$ cat src/rtl/snn_pkg.sv
`default_nettype none
// ============================================================================
// Module   : snn_pkg
// Purpose  : Shared types and constants for the spike-to-AER encoder slice.
//            The address layout and widths below reflect the default build
//            (16 neurons per block, 4 blocks per time step). Parameterised
//            modules derive their own widths from their parameters.
// Contents : AER_AW            default event address width
//            aer_event_t       {block, neuron} address layout
//            spike_aer_state_t encoder FSM states
// Revision : 1.0  initial release
// ============================================================================
package snn_pkg;

  localparam int SNN_N  = 16;
  localparam int SNN_T  = 4;
  localparam int SNN_U  = (SNN_T > 1) ? $clog2(SNN_T) : 1;
  localparam int SNN_NW = (SNN_N > 1) ? $clog2(SNN_N) : 1;
  localparam int AER_AW = SNN_U + SNN_NW;

  typedef struct packed {
    logic [SNN_U-1:0]  block;
    logic [SNN_NW-1:0] neuron;
  } aer_event_t;

  typedef enum logic [0:0] {
    IDLE = 1'b0,
    SCAN = 1'b1
  } spike_aer_state_t;

endpackage
`default_nettype wire

$ cat src/rtl/spike_priority_encoder.sv
`default_nettype none
// ============================================================================
// Module   : spike_priority_encoder
// Purpose  : Combinational lowest-set-bit finder for a spike mask.
// Ports    : vec     in  N   spike mask
//            index   out IW  index of lowest set bit (0 when vec==0)
//            onehot  out N   isolated lowest set bit (0 when vec==0)
//            single  out 1   exactly one bit of vec is set
// Revision : 1.0  initial release
// ============================================================================
module spike_priority_encoder #(
  parameter int N  = 16,
  parameter int IW = (N > 1) ? $clog2(N) : 1
) (
  input  logic [N-1:0]  vec,
  output logic [IW-1:0] index,
  output logic [N-1:0]  onehot,
  output logic          single
);

  // Scan high to low so the lowest set bit is the last one written.
  always_comb begin
    index = '0;
    for (int i = N - 1; i >= 0; i--) begin
      if (vec[i]) index = IW'(i);
    end
  end

  // Two's-complement trick: x & -x isolates the lowest set bit.
  assign onehot = vec & (~vec + N'(1));

  // x & (x-1) clears the lowest set bit; zero result means at most one bit.
  assign single = (vec != '0) && ((vec & (vec - N'(1))) == '0);

endmodule
`default_nettype wire

$ cat src/rtl/spike_aer_encoder.sv
`default_nettype none
// ============================================================================
// Module   : spike_aer_encoder
// Purpose  : Serialises spike-vector beats into address-event words, one per
//            set spike bit, lowest index first, tagged with the time step.
// Ports    : clk, reset          clock, synchronous active-high reset
//            s_tvalid/s_tready   spike beat handshake
//            s_tdata [N]         spike vector
//            s_tuser [U]         block index of the beat
//            s_tlast             last beat of the time step
//            m_tvalid/m_tready   event handshake
//            m_tdata [AW]        event address {block, neuron}
//            m_tuser [TSW]       time step of the event
//            m_tlast             last event of the time step
//            ts_event_cnt [CW]   events in last completed step (saturating)
//            ts_done             pulse when a step's final beat is drained
// Config   : SPIKE_AER_EMPTY_MARKER_EN - a zero-spike tlast beat emits one
//            all-ones marker event with m_tlast=1 (not counted).
// Revision : 1.0  initial release
// ============================================================================
module spike_aer_encoder
  import snn_pkg::*;
#(
  parameter int N   = 16,
  parameter int T   = 4,
  parameter int TSW = 16,
  parameter int CW  = 16,
  localparam int U  = (T > 1) ? $clog2(T) : 1,
  localparam int NW = (N > 1) ? $clog2(N) : 1,
  localparam int AW = U + NW
) (
  input  logic           clk,
  input  logic           reset,
  input  logic           s_tvalid,
  output logic           s_tready,
  input  logic [N-1:0]   s_tdata,
  input  logic [U-1:0]   s_tuser,
  input  logic           s_tlast,
  output logic           m_tvalid,
  input  logic           m_tready,
  output logic [AW-1:0]  m_tdata,
  output logic [TSW-1:0] m_tuser,
  output logic           m_tlast,
  output logic [CW-1:0]  ts_event_cnt,
  output logic           ts_done
);

  spike_aer_state_t state, state_nx;

  logic [N-1:0]   mask;
  logic [U-1:0]   blk;
  logic           last;
  logic [TSW-1:0] ts_cnt;
  logic [CW-1:0]  run_cnt;
  logic [CW-1:0]  ts_event_cnt_r;
  // Set when a zero-spike step-ending beat was absorbed without events;
  // its step bookkeeping completes on the following cycle.
  logic           pend;

  logic [NW-1:0]  pe_index;
  logic [N-1:0]   pe_onehot;
  logic           pe_single;

  logic           is_marker;
  logic           final_bit;
  logic           acc;
  logic           take;
  logic           final_take;
  logic           beat_scan;
  logic           beat_pend;
  logic           bk_scan;
  logic [CW-1:0]  cnt_inc;

  spike_priority_encoder #(
    .N  (N),
    .IW (NW)
  ) u_pe (
    .vec    (mask),
    .index  (pe_index),
    .onehot (pe_onehot),
    .single (pe_single)
  );

`ifdef SPIKE_AER_EMPTY_MARKER_EN
  // A SCAN state with an empty mask only arises from an empty step-ending beat.
  assign is_marker = (state == SCAN) && (mask == '0);
  assign beat_scan = (s_tdata != '0) || s_tlast;
  assign beat_pend = 1'b0;
`else
  assign is_marker = 1'b0;
  assign beat_scan = (s_tdata != '0);
  assign beat_pend = (s_tdata == '0) && s_tlast;
`endif

  assign final_bit  = pe_single || is_marker;
  assign take       = (state == SCAN) && m_tready;
  assign final_take = take && final_bit;
  assign acc        = s_tvalid && s_tready;
  assign bk_scan    = final_take && last;
  assign cnt_inc    = is_marker ? run_cnt :
                      (run_cnt == '1) ? run_cnt : run_cnt + CW'(1);

  // ---------------------------------------------------------------- FSM ---
  always_ff @(posedge clk) begin
    if (reset) state <= IDLE;
    else       state <= state_nx;
  end

  always_comb begin
    state_nx = state;
    case (state)
      IDLE: if (acc && beat_scan) state_nx = SCAN;
      SCAN: if (final_take) state_nx = (acc && beat_scan) ? SCAN : IDLE;
      default: state_nx = IDLE;
    endcase
  end

  // Outputs are decoded purely from registered state, so they hold steady
  // while the sink stalls; only s_tready/ts_done also look at m_tready.
  always_comb begin
    s_tready = (state == IDLE) || final_take;
    m_tvalid = (state == SCAN);
    m_tdata  = is_marker ? {AW{1'b1}} : {blk, pe_index};
    m_tuser  = ts_cnt;
    m_tlast  = (state == SCAN) && last && final_bit;
    ts_done  = bk_scan || pend;
  end

  // ----------------------------------------------------------- datapath ---
  always_ff @(posedge clk) begin
    if (reset) begin
      mask           <= '0;
      blk            <= '0;
      last           <= 1'b0;
      ts_cnt         <= '0;
      run_cnt        <= '0;
      ts_event_cnt_r <= '0;
      pend           <= 1'b0;
    end else begin
      // A beat accepted on the final handshake replaces the exhausted mask.
      if (acc) begin
        mask <= s_tdata;
        blk  <= s_tuser;
        last <= s_tlast;
      end else if (take) begin
        mask <= mask & ~pe_onehot;
      end

      pend <= acc && beat_pend;

      // pend implies IDLE, so it never coincides with bk_scan.
      if (bk_scan || pend) begin
        ts_cnt         <= ts_cnt + TSW'(1);
        ts_event_cnt_r <= bk_scan ? cnt_inc : run_cnt;
        run_cnt        <= '0;
      end else if (take) begin
        run_cnt <= cnt_inc;
      end
    end
  end

  assign ts_event_cnt = ts_event_cnt_r;

endmodule
`default_nettype wire

$ cat config.mk
export PLATFORM = ihp-sg13g2
export DESIGN_NAME = spike_aer_encoder
export DESIGN_NICKNAME = d
export VERILOG_FILES = /design/src/rtl/snn_pkg.sv /design/src/rtl/spike_priority_encoder.sv /design/src/rtl/spike_aer_encoder.sv
export SDC_FILE = /design/constraint.sdc
export NUM_CORES = 1
export LEC_CHECK = 0
export BUFFER_PORTS_ARGS = -buffer_cell sg13g2_buf_2
export CAP_MARGIN = 20
export CORE_ASPECT_RATIO = 1.5
export CORE_MARGIN = 25
export CORE_UTILIZATION = 53
export CTS_CLUSTER_DIAMETER = 30
export DETAILED_ROUTE_END_ITERATION = 8
export GPL_TIMING_DRIVEN = 0
export PLACE_DENSITY = 0.85
export SLEW_MARGIN = 5
export SYNTH_ARGS = -nofsm -noshare
export SYNTH_HDL_FRONTEND = slang
export SYNTH_SLANG_ARGS = --single-unit
$ cat constraint.sdc
create_clock -name clk -period 1.6 [get_ports clk]
set_input_delay 0.08 -clock clk [delete_from_list [all_inputs] [get_ports clk]]
set_output_delay 0.08 -clock clk [all_outputs]
set_load 0.05 [all_outputs]
# == After elaboration in Yosys (flattened, before gate mapping) ==
# Cells that the tools add are included.
# word_totals
register_bits,69
inputBits,23
wordCells,60
# op_classes
n_addsub,4
eq_ne,1
mux,23
bitwise_logic,6
reduce_logical,18
# op_table
cell,count
2-to-1 mux 16 bit,4
2-to-1 mux 4 bit,16
"adder 16 x 1 -> 16 bit, second input constant",3
AND 16 bit,3
zero test 16 bit,2
inverter 16 bit,2
nonzero test 16 bit,2
"== test 16 bit, second input constant",1
"subtractor 16 x 1 -> 16 bit, second input constant",1
logical AND 1 bit,10
logical OR 1 bit,2
2-to-1 mux 1 bit,2
case mux 1 bit (2 select lines),1
nonzero test 2 bit,1
OR reduction 2 bit,1
inverter 1 bit,1

# == Logic depth before layout (Yosys ltp) ==
# Gate-level depths: netlist of run 1.
# logic_depth
ltp_word,16
mapped_depth,12
depth_no_buf,7

# == Modules after synthesis ==
# Synthesis of run 1 repeated with hierarchy kept, for this count alone.
# hier_totals
hier_cells,490
area_unflattened_um2,7262.8
# modules_own_cells
mod,instances,cells_per_inst,area_each_um2,seq_area_each_um2
spike_aer_encoder,1,406,6497.3,3380.2
spike_priority_encoder,1,84,765.6,0.0

# == Worst setup path after synthesis of run 1 ==
# OpenSTA, ideal clock, no wires.
# synth_timing
path_kind,register -> register
from,reg mask[5]
to,reg ts_event_cnt_r[9] (netlist: ts_event_cnt[9])
arrival_ns,1.408
required_time_ns,1.465
slack_ns,0.057
path_stages_with_launch,13
n_path_buf,5
cell_sequence,dfrbpq_1 > buf_8 > or4_1 > buf_2 > a21o_1 > o21ai_1 > buf_2 > and3_1 > buf_2 > a21oi_2 > buf_8 > nor2b_1 > nor4_2
# synth_via
elab_chain_len,7
# synth_rtl
item,line_no,rtl
"start, declared",spike_aer_encoder.sv:50,logic [N-1:0] mask;
"start signal, assigned",spike_aer_encoder.sv:142,mask <= s_tdata;
"start signal, assigned",spike_aer_encoder.sv:146,mask <= mask & ~pe_onehot;
subtractor 16 x 1 -> 16 bit,spike_priority_encoder.sv:33,assign single = (vec != '0) && ((vec & (vec - N'(1))) == '0);
AND 16 bit,spike_priority_encoder.sv:33,
zero test 16 bit,spike_priority_encoder.sv:33,
logical AND 1 bit (*),spike_priority_encoder.sv:33,
logical AND 1 bit (*),spike_aer_encoder.sv:97,assign final_take = take && final_bit;
logical AND 1 bit (*),spike_aer_encoder.sv:99,assign bk_scan = final_take && last;
2-to-1 mux 16 bit / logical OR 1 bit (equally long branches),"spike_aer_encoder.sv:154, spike_aer_encoder.sv:152",
"end signal, assigned",spike_aer_encoder.sv:154,ts_event_cnt_r <= bk_scan ? cnt_inc : run_cnt;
"end, declared",spike_aer_encoder.sv:55,logic [CW-1:0] ts_event_cnt_r;
# Mark *: on every way between the ends. The rest lies on a longest branch, timed or not.
# A chain may end at the register's enable or synchronous reset.

# == Final worst setup path of run 1 ==
# layout_timing
from,reg mask[2]
to,reg mask[2]
# layout_via
elab_chain_len,8
# layout_rtl
item,line_no,rtl
subtractor 16 x 1 -> 16 bit,spike_priority_encoder.sv:33,
AND 16 bit,spike_priority_encoder.sv:33,
zero test 16 bit,spike_priority_encoder.sv:33,
logical AND 1 bit,spike_priority_encoder.sv:33,
logical AND 1 bit,spike_aer_encoder.sv:97,
logical OR 1 bit,spike_aer_encoder.sv:121,s_tready = (state == IDLE) || final_take;
logical AND 1 bit,spike_aer_encoder.sv:98,assign acc = s_tvalid && s_tready;
2-to-1 mux 16 bit / nonzero test 2 bit (equally long branches),n/a,
# Several ways; a longest one is shown, not always the timed one. The select of a mux whose other input is x is not followed.

==> results.toml, run 1 <==
[clock_network]
cts_buffers = 17
path_clk_slew_ps = 30
cts_buffer_depth = 2
clkSinkCount = 69
cts_tree = "done"
clockRootBuffer = "buf_8"
htree_levels = 4
clock_latency_ps = 300

[worst_hold_path]
hp-class = "in2reg"

[placed_design]
dp_hpwl_mm = 14.8
place_area_mm2 = 0.00922
dp.cells = 679
pre_cts_ws_ps = -781
io_buffers = 64
gp_congestion = 0.546

[power]
power.density_mw_per_mm2 = 494
vdd_drop_max_mv = 8.09
power.leakage_uw = 0.319

[detailed_routing]
vias = 5214
vias_per_cell = 6.75
drt_wl_total_mm = 23.4
antenna_left = 0
avgRoutedWirePerCell_um = 30.3
drtIter0Drc = 522
dr.pass1.iters = 5
drc = 0

[global_routing]
grt_pass1_wl_mm = 32.4
use_metal4_pct = 1.56
grt_pass1_vias = 4604
antenna_found_initial = 0
grt_use_metal2_pct = 28.0
grt_use_total_pct = 9.85
overflow = 0
grt_max_degree = 17
grt_use_metal3_pct = 11.9
busiest_layer = "Metal2"

[floorplan]
dieArea_mm2 = 0.0300
io_pins = 65
placementRows = 39
die_h_um = 200
initial_core_util_pct = 54.4
num_tap_cells = 0
die_w_um = 150
core_mm2 = 0.0146

[synthesis]
yosys_register_bits = 69
syn-mean-instance-area_um2 = 15.2
post_synth_num_cell_types = 37
synth_top_flop_cell = "dfrbpq_1"
syn_area_mm2 = 0.00797
ys_warn_count = 1
ys_seq_area_share_pct = 42.4
syn_inst = 523
netlist.area_leader.share_pct = 42.4
synth_area_leader_cell = "dfrbpq_1"
synthTopCellsByArea = "dfrbpq_1 (42%), a21oi_1 (5.6%), o21ai_1 (5.2%)"

[timing]
setup_slack_ps = -326
fanout_violations = 1
fin_crit_ps = 1930
maxSlewViolCount = 0
maxSlewHeadroom_pct = 87.6
finalSetupViolCount = 72
hold_violations = 0
tightest_slew_ps = 310
min_period_over_period_pct = 120
fin_skew_ps = 7.72
rsz0062_at_grt = "true"
final.setup.tns_ps = -17910
max_freq_mhz = 519
hold_slack_ps = 43.5

[worst_setup_path]
critPathKind = "reg2reg"
worst_ep_arrival_time_ps = 2090
cp_top_family = "compound AO/OA/AOI/OAI gates"
crit_path_top_delay_cell = "nand3_1"
critPathMaxFanout = 8
slowest_delay_ps = 240
crit_chain = "buf_8, nor4_2, nand3_1, a21o_1, buf_1, a21o_1, o21ai_1, buf_4, buf_8, buf_8, nand3b_1, a21oi_1"
critPathLaunchType = "flip-flop"
crit_required_ps = 1770
crit_path_end_kind = "flip-flop"
cp_common_cell = "buf_8"
crit_buf_inv = 5

[finish]
post-route-cell-area_mm2 = 0.0114
synthToLayoutAreaGrowth_pct = 42.6
layout_common_cells = "buf_2 (77), tiehi (69), dfrbpq_1 (63)"
final_layout_size_suffix_gt1_share_pct = 25.1
antenna_cells = 0
final_cells = 772
final_common_cell = "buf_2"
nets = 786

[run]
drv_cap = 0

[outcome]
violations = "max-fanout violations, negative setup slack"
status = "complete, but fails checks"
## worst reg2reg max path, delay by kind of cell (launching register included)
family / cells / stage delay, ps
AO/OA/AOI/OAI: 4 / 550
AND/OR/NAND/NOR: 3 / 540
buffers and inverters: 5 / 500
flip-flops: 1 / 200
## per-layer routing
layer   routed length [µm]  vias up
Metal1                   -     2313
Metal2               11400     2361
Metal3                8170      530
Metal4                3790       10
Metal5                  35        -
## registers in the layout, summed over array words and instances (netlist names)
| name | flops |
|---|---|
| m_tuser | 16 |
| mask | 16 |
| run_cnt | 16 |
| ts_event_cnt | 16 |
| blk | 2 |
| last | 1 |
| m_tvalid | 1 |
| pend | 1 |
## worst paths after layout
path	startpoint	cells after the start	slack, ps	end
hold / removal	s_tdata[15]	3	40	mask[15]$_SDFFE_PP0P_
hold reg to reg	blk[1]$_SDFFE_PP0P_	2	300	blk[1]$_SDFFE_PP0P_
setup reg to reg	mask[2]$_SDFFE_PP0P_	12	-330	mask[2]$_SDFFE_PP0P_
setup / recovery	mask[2]$_SDFFE_PP0P_	12	-330	mask[2]$_SDFFE_PP0P_
## Yosys cell counts, types with 2 or more instances
library cell / n
nand4_1: 8
inv_1: 29
buf_4: 8
a21o_1: 5
a21oi_1: 49
nand2b_1: 11
dfrbpq_1: 69
and2_1: 14
buf_2: 9
or3_2: 2
nand3b_1: 11
buf_8: 12
nor4_2: 5
nor3_1: 25
or4_1: 5
buf_16: 2
a21oi_2: 2
nand2_2: 3
nand2_1: 42
or3_1: 11
a22oi_1: 2
and3_1: 4
a221oi_1: 18
o21ai_1: 46
xnor2_1: 3
buf_1: 13
or2_1: 10
nor4_1: 15
nand3_1: 24
nor2_1: 39
mux2_1: 5
nor2b_1: 17
## area by class of cell
cell class | instances | area, µm²
buffer | 37 | 577
clock buffer | 17 | 749
clock inverter | 11 | 59.9
fill | 541 | 3290
inverter | 29 | 171
multi-input combinational | 379 | 3950
sequential | 69 | 3390
tie | 69 | 501
timing repair buffer | 161 | 1960
## cell families (layout without fill, tap and decap cells)
family                 Yosys count  after routing  share of synthesized area, %
AND/OR/NAND/NOR                249            249                          29.7
AO/OA/AOI/OAI                  122            122                          15.5
buffers and inverters           74            255                          10.5
flip-flops                      69             69                          42.4
multiplexers                     5              5                          1.14
XOR/XNOR                         3              3                         0.547
other                            1             69                        0.0911
## power breakdown
group          total [µW]  switching (µW)  internal, µW
Sequential           2440            38.0          2410
Clock                2180             660          1520
Combinational         988             526           461
Total                5610            1220          4380
## per-stage QoR
stage	util, %	power [µW]
2_1_floorplan	-	2950
3_3_place_gp	61.7	3100
3_5_place_dp	62.9	3140
4_1_cts	75.1	5470
5_1_grt	77.5	5740
6_report	77.5	5610
## what timing repair did
item / in CTS / in global routing
cloned: 0 / 0
setup buffers: 34 / 20
endpoints found under the setup margin: 73 / 74
hold buffers: 19 / 0
pin swaps: 21 / 34
endpoints found under the hold margin: 19 / 0
gates resized for setup: 81 / 38
No activity file was read; power rests on OpenSTA's default activity.
==> run 2: changes to the inputs <==
CELL_PAD_IN_SITES_DETAIL_PLACEMENT = 2   (was not set)
CELL_PAD_IN_SITES_GLOBAL_PLACEMENT = 2   (was not set)
CORE_UTILIZATION = 34   (was 53)
PLACE_DENSITY = 0.84   (was 0.85)
==> run 2 against run 1 <==
Compared with the run above: the flow still finishes with violations (max-fanout violations, negative setup slack); count of clock-buffer cells in the layout unchanged; critical path depth down 1; sequential cell count unchanged; die area up 38%; cell area up 5.3%; non-clock buffer count up 11; sequential share of layout area down 1.5 points; core utilization down 26 points; clock skew up 7.4 ps; combinational power up 21%.
==> results.toml, run 2 (synthesis results as in run 1) <==
[global_routing]
grt_pass1_vias = 5157
overflow = 0
antenna_found_initial = 0
grt_pass1_wl_mm = 41.9
grt_use_total_pct = 9.20
grt_max_degree = 17

[placed_design]
gp_congestion = 0.517
io_buffers = 64
dp_hpwl_mm = 17.8
place_area_mm2 = 0.00922

[outcome]
status = "complete, but fails checks"
violations = "max-fanout violations, negative setup slack"

[power]
power.leakage_uw = 0.779
vdd_drop_max_mv = 22.6
power.density_mw_per_mm2 = 493

[timing]
setup_slack_ps = -327
finalSetupViolCount = 72
fanout_violations = 1
fin_skew_ps = 15.1
hold_violations = 0
maxSlewHeadroom_pct = 87.6
fin_crit_ps = 1930
maxSlewViolCount = 0
tightest_slew_ps = 311
rsz0062_at_grt = "true"
final.setup.tns_ps = -16640
max_freq_mhz = 519
min_period_over_period_pct = 120

[worst_setup_path]
worst_ep_arrival_time_ps = 2100
critPathLaunchType = "flip-flop"
crit_path_end_kind = "flip-flop"
r2r_setup_slack_ps = -330
critPathMaxFanout = 6
critPathKind = "reg2reg"
crit_required_ps = 1770

[floorplan]
io_pins = 65
die_w_um = 175
num_tap_cells = 0
initial_core_util_pct = 34.6
placementRows = 49
die_h_um = 237
dieArea_mm2 = 0.0416
core_mm2 = 0.0230

[detailed_routing]
vias = 5238
drtIter0Drc = 426
antenna_left = 0
drc = 0
vias_per_cell = 6.69
avgRoutedWirePerCell_um = 39.6
dr.pass1.iters = 4
drt_wl_total_mm = 31.0

[clock_network]
htree_levels = 4
cts_tree = "done"
clock_latency_ps = 310
path_clk_slew_ps = 30
cts_buffer_depth = 2
clkSinkCount = 69
clockRootBuffer = "buf_8"
cts_buffers = 17

[finish]
fill_cells = 1423
layout_common_cells = "buf_2 (81), tiehi (69), dfrbpq_1 (64)"
nets = 797
final_layout_size_suffix_gt1_share_pct = 30.7
antenna_cells = 0
final_common_cell = "buf_2"
post-route-cell-area_mm2 = 0.0120
synthToLayoutAreaGrowth_pct = 50.2

[run]
drv_cap = 0

[worst_hold_path]
hp-class = "in2reg"
[run 2: critical path, stage by stage, from the launching register on]
cell	delay [ps]
dfrbpq_2	190
buf_8	80
or4_1	300
o21ai_1	140
a221oi_1	140
buf_2	120
buf_1	80
nand3b_1	160
buf_1	120
nor4_2	210
a21o_1	200
nor4_2	50
[run 2: layout make-up]
type,instances,area (µm²),area share (%)
Clock buffer,17,749,6.26
Clock inverter,11,59.9,0.500
Inverter,29,176,1.47
Tie cell,69,501,4.19
Buffer,37,553,4.63
Multi-Input combinational cell,379,4130,34.5
Timing Repair Buffer,172,2400,20.1
Sequential cell,69,3390,28.3
[run 2: routing by layer]
metal | wire length [µm] | part of all wire, % | GRT usage, %
Metal2 | 18300 | 59 | 27.3
Metal3 | 10500 | 34 | 10.8
Metal4 | 2250 | 7.3 | 0.862
Metal5 | 0 | 0 | 0
[run 2: metrics by stage]
stage | hold slack [ps] | setup WS (ps) | total power, µW | util, % | std cells
finish | 93.1 | -327 | 5900 | 52.0 | 783
global route | 78.1 | -438 | 6060 | 52.0 | 783
CTS | 21.3 | -285 | 5650 | 50.0 | 761
detailed placement | 258 | -910 | 3170 | 40.0 | 679
global placement | 255 | -302 | 3120 | 39.3 | 655
floorplan | 179 | 57.3 | 2950 | - | 591
[run 2: power breakdown]
part | switching, µW | internal, µW | total, µW
sequential | 37.9 | 2400 | 2440
clock | 737 | 1520 | 2250
combinational | 599 | 601 | 1200
[run 2: timing repair]
action | CTS | global route
setup buffers | 42 | 28
endpoints found under the setup margin | 72 | 74
pin swaps | 58 | 35
gates resized for setup | 140 | 60
hold buffers | 19 | 0
endpoints found under the hold margin | 19 | 0
[run 2: path summary, 6_finish.rpt]
kind,from,endpoint,cells past startpoint
worst max-delay path,mask[2]$_SDFFE_PP0P_,ts_event_cnt[1]$_SDFFE_PP0P_,11
worst min-delay path,reset,mask[12]$_SDFFE_PP0P_,3
worst max register to register,mask[2]$_SDFFE_PP0P_,ts_event_cnt[1]$_SDFFE_PP0P_,11
worst min register to register,blk[1]$_SDFFE_PP0P_,blk[1]$_SDFFE_PP0P_,2
